==> config.mk <==
export PLATFORM = ihp-sg13g2
export DESIGN_NAME = mem_access_unit
export DESIGN_NICKNAME = d
export VERILOG_FILES = /design/src/rtl/mem_access_unit.sv
export SDC_FILE = /design/constraint.sdc
export NUM_CORES = 1
export LEC_CHECK = 0
export BUFFER_PORTS_ARGS = -buffer_cell sg13g2_buf_4
export CAP_MARGIN = 20
export CORE_UTILIZATION = 43
export CTS_CLUSTER_DIAMETER = 150
export DETAILED_ROUTE_END_ITERATION = 10
export GPL_ROUTABILITY_DRIVEN = 0
export PLACE_DENSITY_LB_ADDON = 0.2
export SLEW_MARGIN = 20
export SYNTH_ARGS = -nofsm -noshare
export SYNTH_HDL_FRONTEND = slang
export SYNTH_SLANG_ARGS = --single-unit
==> constraint.sdc <==
create_clock -name clk -period 1.05 [get_ports clk]
set_clock_uncertainty 0.2 [all_clocks]
set_input_delay 0.21 -clock clk [delete_from_list [all_inputs] [get_ports clk]]
set_output_delay 0.21 -clock clk [all_outputs]
set_load 0.005 [all_outputs]
==> src/rtl/mem_access_unit.sv <==
// MEM-stage sequencer: req/ack data-memory access with pipeline stall and beq/bne resolution.
// Optional access timeout is compiled in with `define MEM_TIMEOUT_EN.
module mem_access_unit #(
   parameter int DATA_W         = 32,
   parameter int ADDR_W         = 32,
   parameter int TIMEOUT_CYCLES = 16
) (
   input  logic              clk,
   input  logic              rst_n,
   input  logic              valid_in,
   input  logic              mem_read,
   input  logic              mem_write,
   input  logic              branch,
   input  logic              bne,
   input  logic              zero,
   input  logic [ADDR_W-1:0] alu_result,
   input  logic [DATA_W-1:0] write_data,
   output logic              stall,
   output logic              pc_src,
   output logic [DATA_W-1:0] load_data,
   output logic              load_valid,
   output logic              addr_err,
   output logic              mem_err,
   output logic              dmem_req,
   output logic              dmem_we,
   output logic [ADDR_W-1:0] dmem_addr,
   output logic [DATA_W-1:0] dmem_wdata,
   input  logic              dmem_ack,
   input  logic [DATA_W-1:0] dmem_rdata
);

   typedef enum logic [1:0] {S_IDLE, S_ACCESS, S_DONE} state_t;

   state_t            r_state;
   state_t            w_next;
   logic              r_req;
   logic              r_we;
   logic [ADDR_W-1:0] r_addr;
   logic [DATA_W-1:0] r_wdata;
   logic [DATA_W-1:0] r_load_data;
   logic              r_load_valid;
   logic              r_addr_err;
   logic              w_mem_op;
   logic              w_accept;
   logic              w_reject;
   logic              w_ack;
   logic              w_timeout;
   logic              w_leave;

   if (TIMEOUT_CYCLES < 1) begin : g_bad_cfg
      $error("TIMEOUT_CYCLES must be >= 1");
   end

   assign w_mem_op = valid_in & (mem_read | mem_write);
   assign w_accept = w_mem_op & (mem_read ^ mem_write) & (alu_result[1:0] == 2'b00);
   assign w_reject = w_mem_op & ~w_accept;
   assign w_ack    = (r_state == S_ACCESS) & dmem_ack;
   assign w_leave  = w_ack | w_timeout;

`ifdef MEM_TIMEOUT_EN
   localparam int CNT_W = $clog2(TIMEOUT_CYCLES + 1);
   localparam logic [CNT_W-1:0] CNT_LAST = CNT_W'(TIMEOUT_CYCLES - 1);

   logic [CNT_W-1:0] r_cnt;
   logic             r_mem_err;

   // Counter holds the number of ACCESS cycles already spent; an ack in the last one still wins
   assign w_timeout = (r_state == S_ACCESS) & ~dmem_ack & (r_cnt == CNT_LAST);

   always_ff @(posedge clk or negedge rst_n) begin
      if (!rst_n) begin
         r_cnt     <= '0;
         r_mem_err <= 1'b0;
      end else begin
         r_mem_err <= w_timeout;
         if (r_state == S_IDLE && w_accept)
            r_cnt <= '0;
         else if (r_state == S_ACCESS)
            r_cnt <= r_cnt + 1'b1;
      end
   end

   assign mem_err = r_mem_err;
`else
   assign w_timeout = 1'b0;
   assign mem_err   = 1'b0;
`endif

   always_ff @(posedge clk or negedge rst_n) begin
      if (!rst_n) r_state <= S_IDLE;
      else        r_state <= w_next;
   end

   always_comb begin
      w_next = r_state;
      case (r_state)
         S_IDLE:   if (w_accept) w_next = S_ACCESS;
         S_ACCESS: if (w_leave)  w_next = S_DONE;
         S_DONE:   w_next = S_IDLE;
         default:  w_next = S_IDLE;
      endcase
   end

   always_comb begin
      stall = 1'b0;
      case (r_state)
         S_IDLE:   stall = w_accept;
         S_ACCESS: stall = 1'b1;
         default:  stall = 1'b0;
      endcase
   end

   // Request fields are captured once on accept and stay frozen until the access ends
   always_ff @(posedge clk or negedge rst_n) begin
      if (!rst_n) begin
         r_req        <= 1'b0;
         r_we         <= 1'b0;
         r_addr       <= '0;
         r_wdata      <= '0;
         r_load_data  <= '0;
         r_load_valid <= 1'b0;
         r_addr_err   <= 1'b0;
      end else begin
         if (r_state == S_IDLE && w_accept) begin
            r_req   <= 1'b1;
            r_we    <= mem_write;
            r_addr  <= {alu_result[ADDR_W-1:2], 2'b00};
            r_wdata <= write_data;
         end else if (w_leave) begin
            r_req <= 1'b0;
         end
         r_load_valid <= w_ack & ~r_we;
         if (w_ack && !r_we)
            r_load_data <= dmem_rdata;
         r_addr_err <= (r_state == S_IDLE) & w_reject;
      end
   end

   assign pc_src     = valid_in & branch & (bne ? ~zero : zero);
   assign dmem_req   = r_req;
   assign dmem_we    = r_we;
   assign dmem_addr  = r_addr;
   assign dmem_wdata = r_wdata;
   assign load_data  = r_load_data;
   assign load_valid = r_load_valid;
   assign addr_err   = r_addr_err;

endmodule

# Word level (Yosys, flattened, before mapping)
# Index checks and enable logic that the tools add are counted.
dict set report totals {
  word_cells 39
  inputBits 105
  output_inout_bits 103
  ff_bits 100
}
dict set report classes {
  mux 7
  n_reduce_logical 7
  bitwise 14
  eq_ne 3
}
# op n
set ops {}
lappend ops {{$and A1 B1 Y1} 9}
lappend ops {{$logic_not A2 Y1} 2}
lappend ops {{$mux W2} 2}
lappend ops {{$ne A2 B2 Y1 const B} 2}
lappend ops {{$pmux W2 S2} 1}
lappend ops {{$mux W1} 3}
lappend ops {{$not A1 Y1} 3}
lappend ops {{$eq A2 B1 Y1 const B} 1}
lappend ops {{$logic_and A1 B1 Y1} 2}
lappend ops {{$pmux W1 S2} 1}
lappend ops {{$reduce_and A2 Y1} 1}
lappend ops {{$reduce_bool A2 Y1} 1}
lappend ops {{$logic_not A1 Y1} 1}
lappend ops {{$or A1 B1 Y1} 1}
lappend ops {{$xor A1 B1 Y1} 1}

# Longest topological paths before layout
# Gate-level depths: netlist of the first run.
dict set report logic_depth {
  depth_word 7
  ltp_mapped 6
  depth_no_buf 3
}

# Worst setup path before layout of the first run
# OpenSTA, ideal clock, no wires.
dict set report synth_path {
  path_kind {input to output}
  startpoint {input mem_write}
  endpoint {output stall}
  slack_ns -0.080
  path_buffers 3
  cell_stages 6
  required_time_ns 0.640
  arrival_time_ns 0.720
  cell_sequence {xor2_1 nand4_1 buf_4 buf_16 buf_16 nand2_1}
}
dict set report synth_between {
  elab_chain_len 5
  word_cells_on_any_way 6
  classes_between {1 x mux; 5 x bitwise}
}
# item line
set synth_rtl {}
lappend synth_rtl {{start: declaration} 12} ;# input logic mem_write,
lappend synth_rtl {{$or A1 B1 Y1} 54} ;# assign w_mem_op = valid_in & (mem_read | mem_write);
lappend synth_rtl {{$and A1 B1 Y1} 54}
lappend synth_rtl {{$and A1 B1 Y1 * (2 in series)} 55} ;# assign w_accept = w_mem_op & (mem_read ^ mem_write) & (alu_result[1:0] == 2'b00);
lappend synth_rtl {{$pmux W1 S2 *} 106} ;# case (r_state)
lappend synth_rtl {{end: declaration} 18} ;# output logic stall,
# Mark *: on every way between the ends. The rest lies on a longest branch, timed or not.

# Final worst setup path of the first run
dict set report layout_path {
  startpoint {register r_state[1]}
  endpoint {output stall}
}
dict set report layout_between {
  elab_chain_len 2
  word_cells_on_any_way 3
  classes_between {1 x eq/ne; 1 x mux; 1 x reduce/logical}
}
# item line
set layout_rtl {}
lappend layout_rtl {{start: declaration} 34} ;# state_t r_state;
lappend layout_rtl {{start signal: assignment} 91} ;# else r_state <= w_next;
lappend layout_rtl {{$eq A2 B1 Y1 or $logic_not A2 Y1 (tied branches)} 106}
lappend layout_rtl {{$pmux W1 S2 *} 106}
# Marks and branches as above.

==> results of run 1 <==
-- layer usage --
layer / vias up / share of wire (%) / track usage, %
Metal1: 1768 / - / -
Metal3: 50 / 40 / 14.8
Metal4: 0 / 2.0 / 0.204
Metal2: 1702 / 58 / 25.6
Metal5: - / 0 / 0
-- what timing repair did --
item / in CTS / in global routing
setup buffers: 27 / 63
endpoints found under the hold margin: 107 / 1
hold buffers: 101 / 1
endpoints found under the setup margin: 122 / 197
pin swaps: 3 / 5
gates resized for setup: 51 / 181
-- area by class of cell --
| cell class | instances | area [um^2] | share of cell area, % |
|---|---|---|---|
| clock buffers | 17 | 392 | 2.71 |
| clock inverters | 12 | 65.3 | 0.452 |
| inverters | 2 | 12.7 | 0.0879 |
| multi-input cells | 112 | 1900 | 13.1 |
| flip-flops and latches | 100 | 5070 | 35.1 |
| tie cells | 3 | 21.8 | 0.151 |
| repair buffers | 429 | 7000 | 48.4 |
-- worst max-delay path by stage --
stage	from	end	slack, ns	cells after the start
after floorplan	dmem_ack	load_data[10]$_DFFE_PN0P_	-0.06	4
after global placement	mem_read	dmem_wdata[6]$_DFFE_PN0P_	-0.28	7
after detailed placement	mem_read	dmem_addr[25]$_DFFE_PN0P_	-0.28	7
after CTS	r_state[1]$_DFFE_PN0P_	stall	-0.34	5
after global routing	r_state[1]$_DFFE_PN0P_	stall	-0.40	5
final	r_state[1]$_DFFE_PN0P_	stall	-0.33	5
-- state kept, by name, indices dropped and copies added, names as in the netlist --
register	count
addr_err	1
dmem_req	1
dmem_we	1
load_valid	1
dmem_addr	30
load_data	32
dmem_wdata	32
r_state	2
-- power by group through the flow --
stage	Clock (mW)	Sequential [mW]	Combinational [mW]
2_1_floorplan	0	7.38	0.776
3_3_place_gp	0	7.47	2.87
3_5_place_dp	0	7.48	2.90
4_1_cts	2.14	7.51	3.23
5_1_grt	2.32	8.10	5.19
6_report	2.14	8.01	4.95
-- metrics by stage --
step           hold WS (ns)  TNS (ns)  utilization [%]  area (um^2)  total power [mW]
4_1_cts               0.111    -16.04             80.4        12900              12.9
5_1_grt              0.0658    -26.81             90.1        14500              15.6
3_5_place_dp         0.0986    -19.66             64.9        10400              10.4
3_3_place_gp         0.0995    -19.99             64.9        10400              10.3
2_1_floorplan        0.0841     -3.18                -         7190              8.16
6_report             0.0720    -19.83             90.1        14500              15.1
-- worst reg2reg max path: cells and delay by family (launching register included) --
family | cells | stage delay, ns
buffers and inverters | 5 | 0.46
DFF | 1 | 0.19
muxes | 1 | 0.14
and+or+nand+nor | 2 | 0.22
-- kinds of logic (layout without fill, tap and decap cells) --
kind of cell / count (synthesis) / after routing / share of synthesized area [%]
other: 1 / 3 / 0.101
AO/OA/AOI/OAI: 4 / 4 / 0.506
flip-flops: 100 / 100 / 68.3
AND/OR/NAND/NOR: 11 / 11 / 1.42
XOR/XNOR: 2 / 2 / 0.405
buffers and inverters: 16 / 460 / 5.21
multiplexers: 95 / 95 / 24.0
-- cell usage after synthesis --
library cell | count | area share [%]
a21oi_1 | 1 | 0.13
and3_1 | 1 | 0.18
buf_1 | 3 | 0.30
buf_16 | 5 | 3.2
buf_4 | 3 | 0.61
buf_8 | 3 | 0.99
dfrbpq_1 | 100 | 68
inv_1 | 2 | 0.15
mux2_1 | 95 | 24
nand2_1 | 3 | 0.30
nand2b_1 | 1 | 0.13
nand3b_1 | 1 | 0.18
nand4_1 | 1 | 0.15
nor2_1 | 2 | 0.20
nor2_2 | 1 | 0.15
o21ai_1 | 3 | 0.38
or2_1 | 1 | 0.13
tielo | 1 | 0.10
xor2_1 | 2 | 0.40
==> flow_summary.json, run 1 <==
{
  "outcome": "finished, violations left",
  "violations": "fanout limit, setup timing",
  "areaGrowthSynthToFinish_pct": 102,
  "wl_metal2_mm": 13.6,
  "clkTransAtPathRegs_ns": 0.04,
  "worst-path-max-fanout": 2,
  "die_w_um": 164,
  "io_pins": 208,
  "maxSlewHeadroom_pct": 91.6,
  "timing.rr.start": "r_state[1]$_DFFE_PN0P_",
  "worst_slew_pin_slew_ns": 0.210,
  "max-vdd-ir-drop_mv": 11.0,
  "hp-start": "dmem_ack",
  "crit_family": "simple AND/OR/NAND/NOR gates",
  "cts_sinks": 100,
  "ys_ff_latch": 100,
  "grt_usage_pct": 9.85,
  "seq_power_share_pct": 53.1,
  "pre_cts_slack_ns": -0.285,
  "crit_chain": "nor2_2 -> nand4_1 -> buf_4 -> nand2_2 -> buf_8",
  "power_density_nw_per_um2": 1040,
  "cts_tree": "done",
  "critPathBufInv": 2,
  "cp.required_ns": 0.64,
  "r2r.worst_path.cells": 8,
  "via_count": 3520,
  "fillerInstances": 357,
  "cts_buffers": 17,
  "initial_core_util_pct": 44.7,
  "leakage_nw": 329,
  "clkPwrFrac_pct": 14.2,
  "min_path_type": "primary input to flip-flop",
  "finalSetupViolations": 103,
  "final_common_cell": "buf_8",
  "r2r_end": "dmem_wdata[0]$_DFFE_PN0P_",
  "wirelength_mm": 23.6,
  "wl_metal4_um": 466,
  "hpwl_mm": 13.0,
  "drc": 0,
  "slowest_delay_ns": 0.19,
  "grt_pass1_wl_mm": 28.5,
  "switching_share_pct": 19.5,
  "final.setup.worst_slack_ns": -0.327,
  "clock-root-buffer": "buf_4",
  "grt_pass1_vias": 3584,
  "synthCells": 229,
  "ys_types": 19,
  "avgSynthCellArea_um2": 31.3,
  "period_share_pct": 131,
  "p_int_mw": 12.2,
  "critical_path_class": "flip-flop to primary output",
  "port_buffers": 204,
  "mostFrequentLayoutCells": "buf_8, buf_4, dlygate4sd3_1",
  "seq_area_frac_synth_pct": 68.3,
  "grt_max_degree": 17,
  "hold_path_depth": 6,
  "ys_warn_count": 1,
  "reg2reg_slack_ns": -0.27,
  "ant_nets": 0,
  "dr_wl_metal3_mm": 9.57,
  "rsz0062_at_grt": "yes",
  "stdcell_count": 675,
  "fin_crit_ns": 1.38,
  "cp.arrival_ns": 0.97,
  "hold_violations": 0,
  "viasPerCell": 5.21,
  "cts.htree.levels": 4,
  "die_h_um": 164,
  "dp.cells": 468,
  "taps": 0,
  "p_comb_share_pct": 32.8,
  "drv_fanout": 1,
  "slew_viol_final": 0,
  "cap_violations": 0,
  "grt_overflow": 0,
  "crit_path_end_kind": "primary output",
  "crit_slowest_cell": "dfrbpq_2",
  "die_area_um2": 26900,
  "drtIter0Drc": 167,
  "rows": 33,
  "mappedNetlistArea_um2": 7170,
  "layout-drive-gt1-share_pct": 53.8,
  "cts_buffer_depth": 2,
  "nets": 770,
  "fp.coreArea_um2": 16000,
  "diodes": 0,
  "drt_pre_antenna_iters": 4,
  "insertion_delay_ns": 0.34,
  "worstSetupStartpointType": "flip-flop",
  "switchingPower_mw": 2.94,
  "fmax_ghz": 0.726,
  "routedWlPerCell_um": 35.0,
  "antenna_found_initial": 0,
  "worstHoldEndpoint": "r_state[1]$_DFFE_PN0P_"
}
(Power assumes the default switching activity.)
==> run 2: changes to the inputs <==
--- a/config.mk
+++ b/config.mk
@@ -9,3 +9,3 @@
 export CAP_MARGIN = 20
-export CORE_UTILIZATION = 43
+export CORE_UTILIZATION = 47
 export CTS_CLUSTER_DIAMETER = 150
@@ -18 +18,2 @@
 export SYNTH_SLANG_ARGS = --single-unit
+export TNS_END_PERCENT = 1
==> constraint.sdc (replaced) <==
create_clock -name clk -period 1.28 [get_ports clk]
set_clock_uncertainty 0.2 [all_clocks]
set_input_delay 0.256 -clock clk [delete_from_list [all_inputs] [get_ports clk]]
set_output_delay 0.256 -clock clk [all_outputs]
set_load 0.1 [all_outputs]
==> run 2 against run 1 <==
Sequential cell count did not move. Die area fell by 6.7%. Largest power group is now combinational logic. Global-route usage rose by 0.36 points. The run still ends with fanout limit, setup timing unresolved. Count of clock-buffer cells in the layout did not move. Routed wire length fell by 19%. Power fell by 4.9%.
==> flow_summary.json, run 2 (same netlist as run 1, synthesis figures left out) <==
{
  "cts_sinks": 100,
  "layout-drive-gt1-share_pct": 42.9,
  "viasPerCell": 5.19,
  "cts_buffers": 17,
  "final.setup.tns_ns": -6.07,
  "grt_max_degree": 17,
  "die_area_um2": 25100,
  "fin_crit_ns": 1.52,
  "initial_core_util_pct": 48.2,
  "port_buffers": 204,
  "p_int_mw": 8.65,
  "period_share_pct": 118,
  "final.setup.worst_slack_ns": -0.235,
  "maxSlewHeadroom_pct": 92.7,
  "cp.arrival_ns": 1.06,
  "rsz0062_at_grt": "yes",
  "top_layer_used": "Metal4",
  "finalSetupViolations": 59,
  "utilization_pct": 85.1,
  "taps": 0,
  "grt_pass1_wl_mm": 28.7,
  "p_comb_share_pct": 45.2,
  "hold_ws_ns": 0.0103,
  "diodes": 0,
  "routedWlPerCell_um": 31.3,
  "critical_path_class": "flip-flop to primary output",
  "via_count": 3180,
  "mostFrequentLayoutCells": "buf_4, dfrbpq_1, dlygate4sd3_1",
  "final_common_cell": "buf_4",
  "grt_pass1_vias": 3653,
  "die_w_um": 159,
  "cap_violations": 0,
  "power_density_nw_per_um2": 1140,
  "crit_path_end_kind": "primary output",
  "slew_viol_final": 0,
  "min_path_type": "primary input to flip-flop",
  "design_area_um2": 12700,
  "stdcell_count": 613,
  "hpwl_mm": 13.0,
  "drv_fanout": 1,
  "clock-root-buffer": "buf_4",
  "outcome": "finished, violations left",
  "cts.htree.levels": 4,
  "placed_area_um2": 10300,
  "dp.cells": 465,
  "leakage_nw": 305,
  "violations": "fanout limit, setup timing",
  "cts_buffer_depth": 2,
  "clkTransAtPathRegs_ns": 0.04,
  "clkPwrFrac_pct": 12.1,
  "grt_overflow": 0,
  "drtIter0Drc": 158,
  "drc": 0,
  "cts_tree": "done",
  "fp.coreArea_um2": 14900,
  "max-vdd-ir-drop_mv": 20.7,
  "io_pins": 208,
  "switchingPower_mw": 5.72,
  "hold_violations": 0,
  "areaGrowthSynthToFinish_pct": 76.5,
  "wl_metal2_mm": 10.8,
  "die_h_um": 159,
  "switching_share_pct": 39.8,
  "dr_wl_metal3_mm": 7.96,
  "drt_pre_antenna_iters": 4,
  "grt_usage_pct": 10.2,
  "seq_power_share_pct": 42.7,
  "ant_nets": 0,
  "fmax_ghz": 0.660,
  "insertion_delay_ns": 0.33,
  "rows": 32,
  "worstSetupStartpointType": "flip-flop",
  "wirelength_mm": 19.2,
  "worst-path-max-fanout": 2,
  "worst_slew_pin_slew_ns": 0.183,
  "nets": 708,
  "wl_metal4_um": 450,
  "cp.required_ns": 0.82,
  "antenna_found_initial": 0
}
run 2: power groups by stage:
stage               Sequential (mW)  Combinational [mW]  Clock, mW
detailed placement             6.14                6.25          0
CTS                            6.11                6.47       1.76
global route                   6.22                6.67       1.88
finish                         6.13                6.50       1.74
global placement               6.12                6.22          0
floorplan                      9.83               0.679          0
run 2: per-stage QoR:
| step | total power [mW] | setup slack (ns) |
|---|---|---|
| 2_1_floorplan | 10.5 | -0.0730 |
| 3_3_place_gp | 12.3 | -0.0809 |
| 3_5_place_dp | 12.4 | -0.0753 |
| 4_1_cts | 14.3 | -0.175 |
| 5_1_grt | 14.8 | -0.335 |
| 6_report | 14.4 | -0.235 |
run 2: final cells by class:
type	count	area, um^2
timing repair buffer	367	5360
tie	3	21.8
clock buffer	17	392
fill	418	2210
clock inverter	12	65.3
sequential	100	4900
multi-input combinational	112	1910
inverter	2	10.9
run 2: final timing paths:
check	cells after the start	to	slack, ns	start
worst max-delay path	6	stall	-0.24	r_state[0]$_DFFE_PN0P_
worst min-delay path	4	r_state[1]$_DFFE_PN0P_	0.01	dmem_ack
worst max register to register	11	dmem_addr[19]$_DFFE_PN0P_	-0.19	r_state[0]$_DFFE_PN0P_
worst min register to register	2	dmem_req$_DFFE_PN0P_	0.12	dmem_req$_DFFE_PN0P_
max in group asynchronous	4	dmem_addr[18]$_DFFE_PN0P_	0.19	rst_n
min in group asynchronous	2	dmem_wdata[12]$_DFFE_PN0P_	0.33	rst_n
run 2: routing by layer:
| layer | track usage [%] | vias to the layer above |
|---|---|---|
| Metal1 | - | 1641 |
| Metal4 | 0.267 | 0 |
| Metal2 | 26.8 | 1489 |
| Metal3 | 15.2 | 50 |
| Metal5 | 0 | - |
run 2: worst max-delay path, cell delays in order (launching register included):
cell and delay (ns):
dfrbpq_1 0.18, nor2_2 0.08, buf_1 0.08, nand4_1 0.12, buf_4 0.12, nand2_2 0.04, buf_8 0.11
run 2: repair_timing:
action	CTS	global route
hold buffers	99	1
pin swaps	3	1
endpoints found under the setup margin	1	91
setup buffers	19	1
hold endpoints to repair	98	1
gates resized for setup	7	15
==> run 3: changes to the inputs <==
- ABC_AREA: default -> 1
- CORE_UTILIZATION: 47 -> 49
- CTS_BUF_LIST: default -> sg13g2_buf_8
==> run 3 against run 2 <==
The flow finishes with violations (fanout limit). Via count is 31% higher. Area after synthesis up 5.9%. Sequential share of layout area fell by 0.16 points. Non-clock buffer count fell by 22. Power decreased by 13%. Critical path depth stayed put. Critical endpoint unchanged. Largest power group is now sequential cells.
==> flow_summary.json, run 3 <==
{
  "ys_types": 18,
  "crit_chain": "nor2_2 -> nand2_2 -> nor2_2 -> nand2_2 -> nand2_2 -> buf_8",
  "die_area_um2": 25400,
  "fillerInstances": 475,
  "slowest_delay_ns": 0.19,
  "cap_violations": 0,
  "grt_pass1_wl_mm": 31.8,
  "ys.flop_type": "dfrbpq_1",
  "crit_family": "simple AND/OR/NAND/NOR gates",
  "hold_path_depth": 3,
  "io_pins": 208,
  "hold_violations": 0,
  "drtIter0Drc": 238,
  "synthCells": 440,
  "synth-xor-area-share_pct": 0,
  "fin_crit_ns": 1.27,
  "worst_slew_pin_slew_ns": 0.247,
  "critical_path_class": "flip-flop to primary output",
  "hold_ws_ns": 0.00881,
  "utilization_pct": 84.8,
  "min_path_type": "primary input to flip-flop",
  "drv_fanout": 1,
  "drc": 0,
  "timing.rr.start": "r_state[0]$_DFFE_PN0P_",
  "hp-start": "write_data[27]",
  "critPathBufInv": 1,
  "worstSetupStartpointType": "flip-flop",
  "path_common_cell": "nand2_2",
  "grt_usage_pct": 11.1,
  "fmax_ghz": 0.789,
  "cts_tree": "done",
  "synth-compound-area-share_pct": 4.18,
  "rows": 32,
  "worst-path-max-fanout": 2,
  "fp.coreArea_um2": 15000,
  "pre_cts_slack_ns": -0.0711,
  "maxSlewHeadroom_pct": 90.1,
  "ant_nets": 0,
  "seq_area_frac_synth_pct": 64.5,
  "rsz0062_at_grt": "yes",
  "clkTransAtPathRegs_ns": 0.03,
  "p_comb_share_pct": 40.4,
  "design_area_um2": 12700,
  "leakage_nw": 294,
  "synthTopCellsByCount": "nand2_1, dfrbpq_1, nand3_1",
  "cts_buffers": 17,
  "diodes": 0,
  "seq_power_share_pct": 45.3,
  "routedWlPerCell_um": 27.0,
  "muxShareOfSynthArea_pct": 0,
  "grt_overflow": 0,
  "p_int_mw": 7.75,
  "port_buffers": 204,
  "cp.required_ns": 0.82,
  "viasPerCell": 5.31,
  "r2r_end": "dmem_wdata[2]$_DFFE_PN0P_",
  "cts_buffer_depth": 2,
  "taps": 0,
  "hpwl_mm": 15.1,
  "nets": 880,
  "stdcell_count": 785,
  "violations": "fanout limit",
  "slew_viol_final": 0,
  "avgSynthCellArea_um2": 17.3,
  "r2r.worst_path.cells": 9,
  "ys_ff_latch": 100,
  "insertion_delay_ns": 0.23,
  "cp.arrival_ns": 0.81,
  "crit_slowest_cell": "dfrbpq_2",
  "finalSetupViolations": 0,
  "antenna_found_initial": 0,
  "synth_comb_area_leader": "simple AND/OR/NAND/NOR gates",
  "synth_top_cell_area_share_pct": 64.5,
  "crit_path_end_kind": "primary output",
  "grt_pass1_vias": 4319,
  "max-vdd-ir-drop_mv": 30.5,
  "layout-drive-gt1-share_pct": 34.5,
  "synthTopCellsByArea": "dfrbpq_1, nand2_1, nand3_1",
  "final.setup.worst_slack_ns": 0.0133,
  "power.total_mw": 12.5,
  "power_density_nw_per_um2": 985,
  "ys_warn_count": 1,
  "synth_largest_area_cell": "dfrbpq_1",
  "die_h_um": 160,
  "reg2reg_slack_ns": 0.07,
  "dp.cells": 685,
  "switching_share_pct": 38.1,
  "synthMostInstantiatedCell": "nand2_1",
  "worstHoldEndpoint": "dmem_wdata[27]$_DFFE_PN0P_",
  "areaGrowthSynthToFinish_pct": 67.3,
  "final.setup.tns_ns": 0,
  "clkPwrFrac_pct": 14.3,
  "outcome": "finished, violations left",
  "clock-root-buffer": "buf_8",
  "via_count": 4172,
  "final_common_cell": "buf_4",
  "yosys.area_share.simple_pct": 24.3,
  "grt_max_degree": 17,
  "cts.htree.levels": 4,
  "switchingPower_mw": 4.77,
  "placed_area_um2": 11000,
  "die_w_um": 160,
  "cts_sinks": 100,
  "initial_core_util_pct": 50.7,
  "wirelength_mm": 21.2,
  "drt_pre_antenna_iters": 4,
  "period_share_pct": 99.0,
  "mappedNetlistArea_um2": 7600,
  "mostFrequentLayoutCells": "buf_4, nand2_1, dfrbpq_1"
}
-- run 3: cell types whose count changed after synthesis, sizes merged, moves of 2 or more --
| cell | before | now |
|---|---|---|
| nand2 | 3 | 163 |
| mux2 | 95 | 0 |
| nand3 | 0 | 64 |
| inv | 2 | 37 |
| o21ai | 3 | 34 |
| buf | 14 | 31 |
| nor2 | 3 | 5 |
| xor2 | 2 | 0 |
-- run 3: tightest hold or removal path, cell delays in order --
cell     delay, ns
buf_4         0.06
nand3_1       0.04
nand2_1       0.05
-- run 3: power by group through the flow --
stage	clock, mW	sequential (mW)	combinational [mW]
3_5_place_dp	0	5.69	4.88
2_1_floorplan	0	8.50	0.492
6_report	1.79	5.68	5.05
5_1_grt	1.93	5.74	5.23
3_3_place_gp	0	5.68	4.83
4_1_cts	1.81	5.67	5.02
-- run 3: logic make-up (layout without fill, tap and decap cells) --
group	after synthesis	after routing
compound gates	35	35
buf+inv	68	411
simple gates	236	236
flops	100	100
other cells	1	3
-- run 3: per-layer routing --
| metal | up-vias | wire length, um | global-route usage, % |
|---|---|---|---|
| Metal5 | - | 0 | 0 |
| Metal4 | 0 | 725 | 0.372 |
| Metal3 | 100 | 8940 | 16.4 |
| Metal2 | 1922 | 11500 | 29.3 |
| Metal1 | 2150 | - | - |
-- run 3: worst max path at each step --
stage,from,to,slack (ns),depth (start not counted)
detailed placement,valid_in,dmem_wdata[13]$_DFFE_PN0P_,-0.07,8
CTS,r_state[1]$_DFFE_PN0P_,stall,-0.02,6
global route,r_state[1]$_DFFE_PN0P_,stall,-0.05,6
finish,r_state[0]$_DFFE_PN0P_,stall,0.01,6
global placement,valid_in,dmem_wdata[4]$_DFFE_PN0P_,-0.01,7
floorplan,mem_read,stall,-0.06,6
-- run 3: timing repair --
| item | CTS | global route |
|---|---|---|
| setup buffers | 2 | 0 |
| endpoints found under the hold margin | 63 | 5 |
| hold buffers | 64 | 5 |
| pin swaps | 1 | 4 |
| gates resized for setup | 4 | 16 |
| endpoints found under the setup margin | 1 | 36 |
-- run 3: layout make-up --
type | count | area (um^2) | area share, %
timing repair buffer | 345 | 4940 | 38.8
tie | 3 | 21.8 | 0.171
clock buffer | 17 | 401 | 3.15
multi-input combinational | 271 | 2180 | 17.2
clock inverter | 12 | 65.3 | 0.514
inverter | 37 | 203 | 1.60
sequential | 100 | 4900 | 38.6
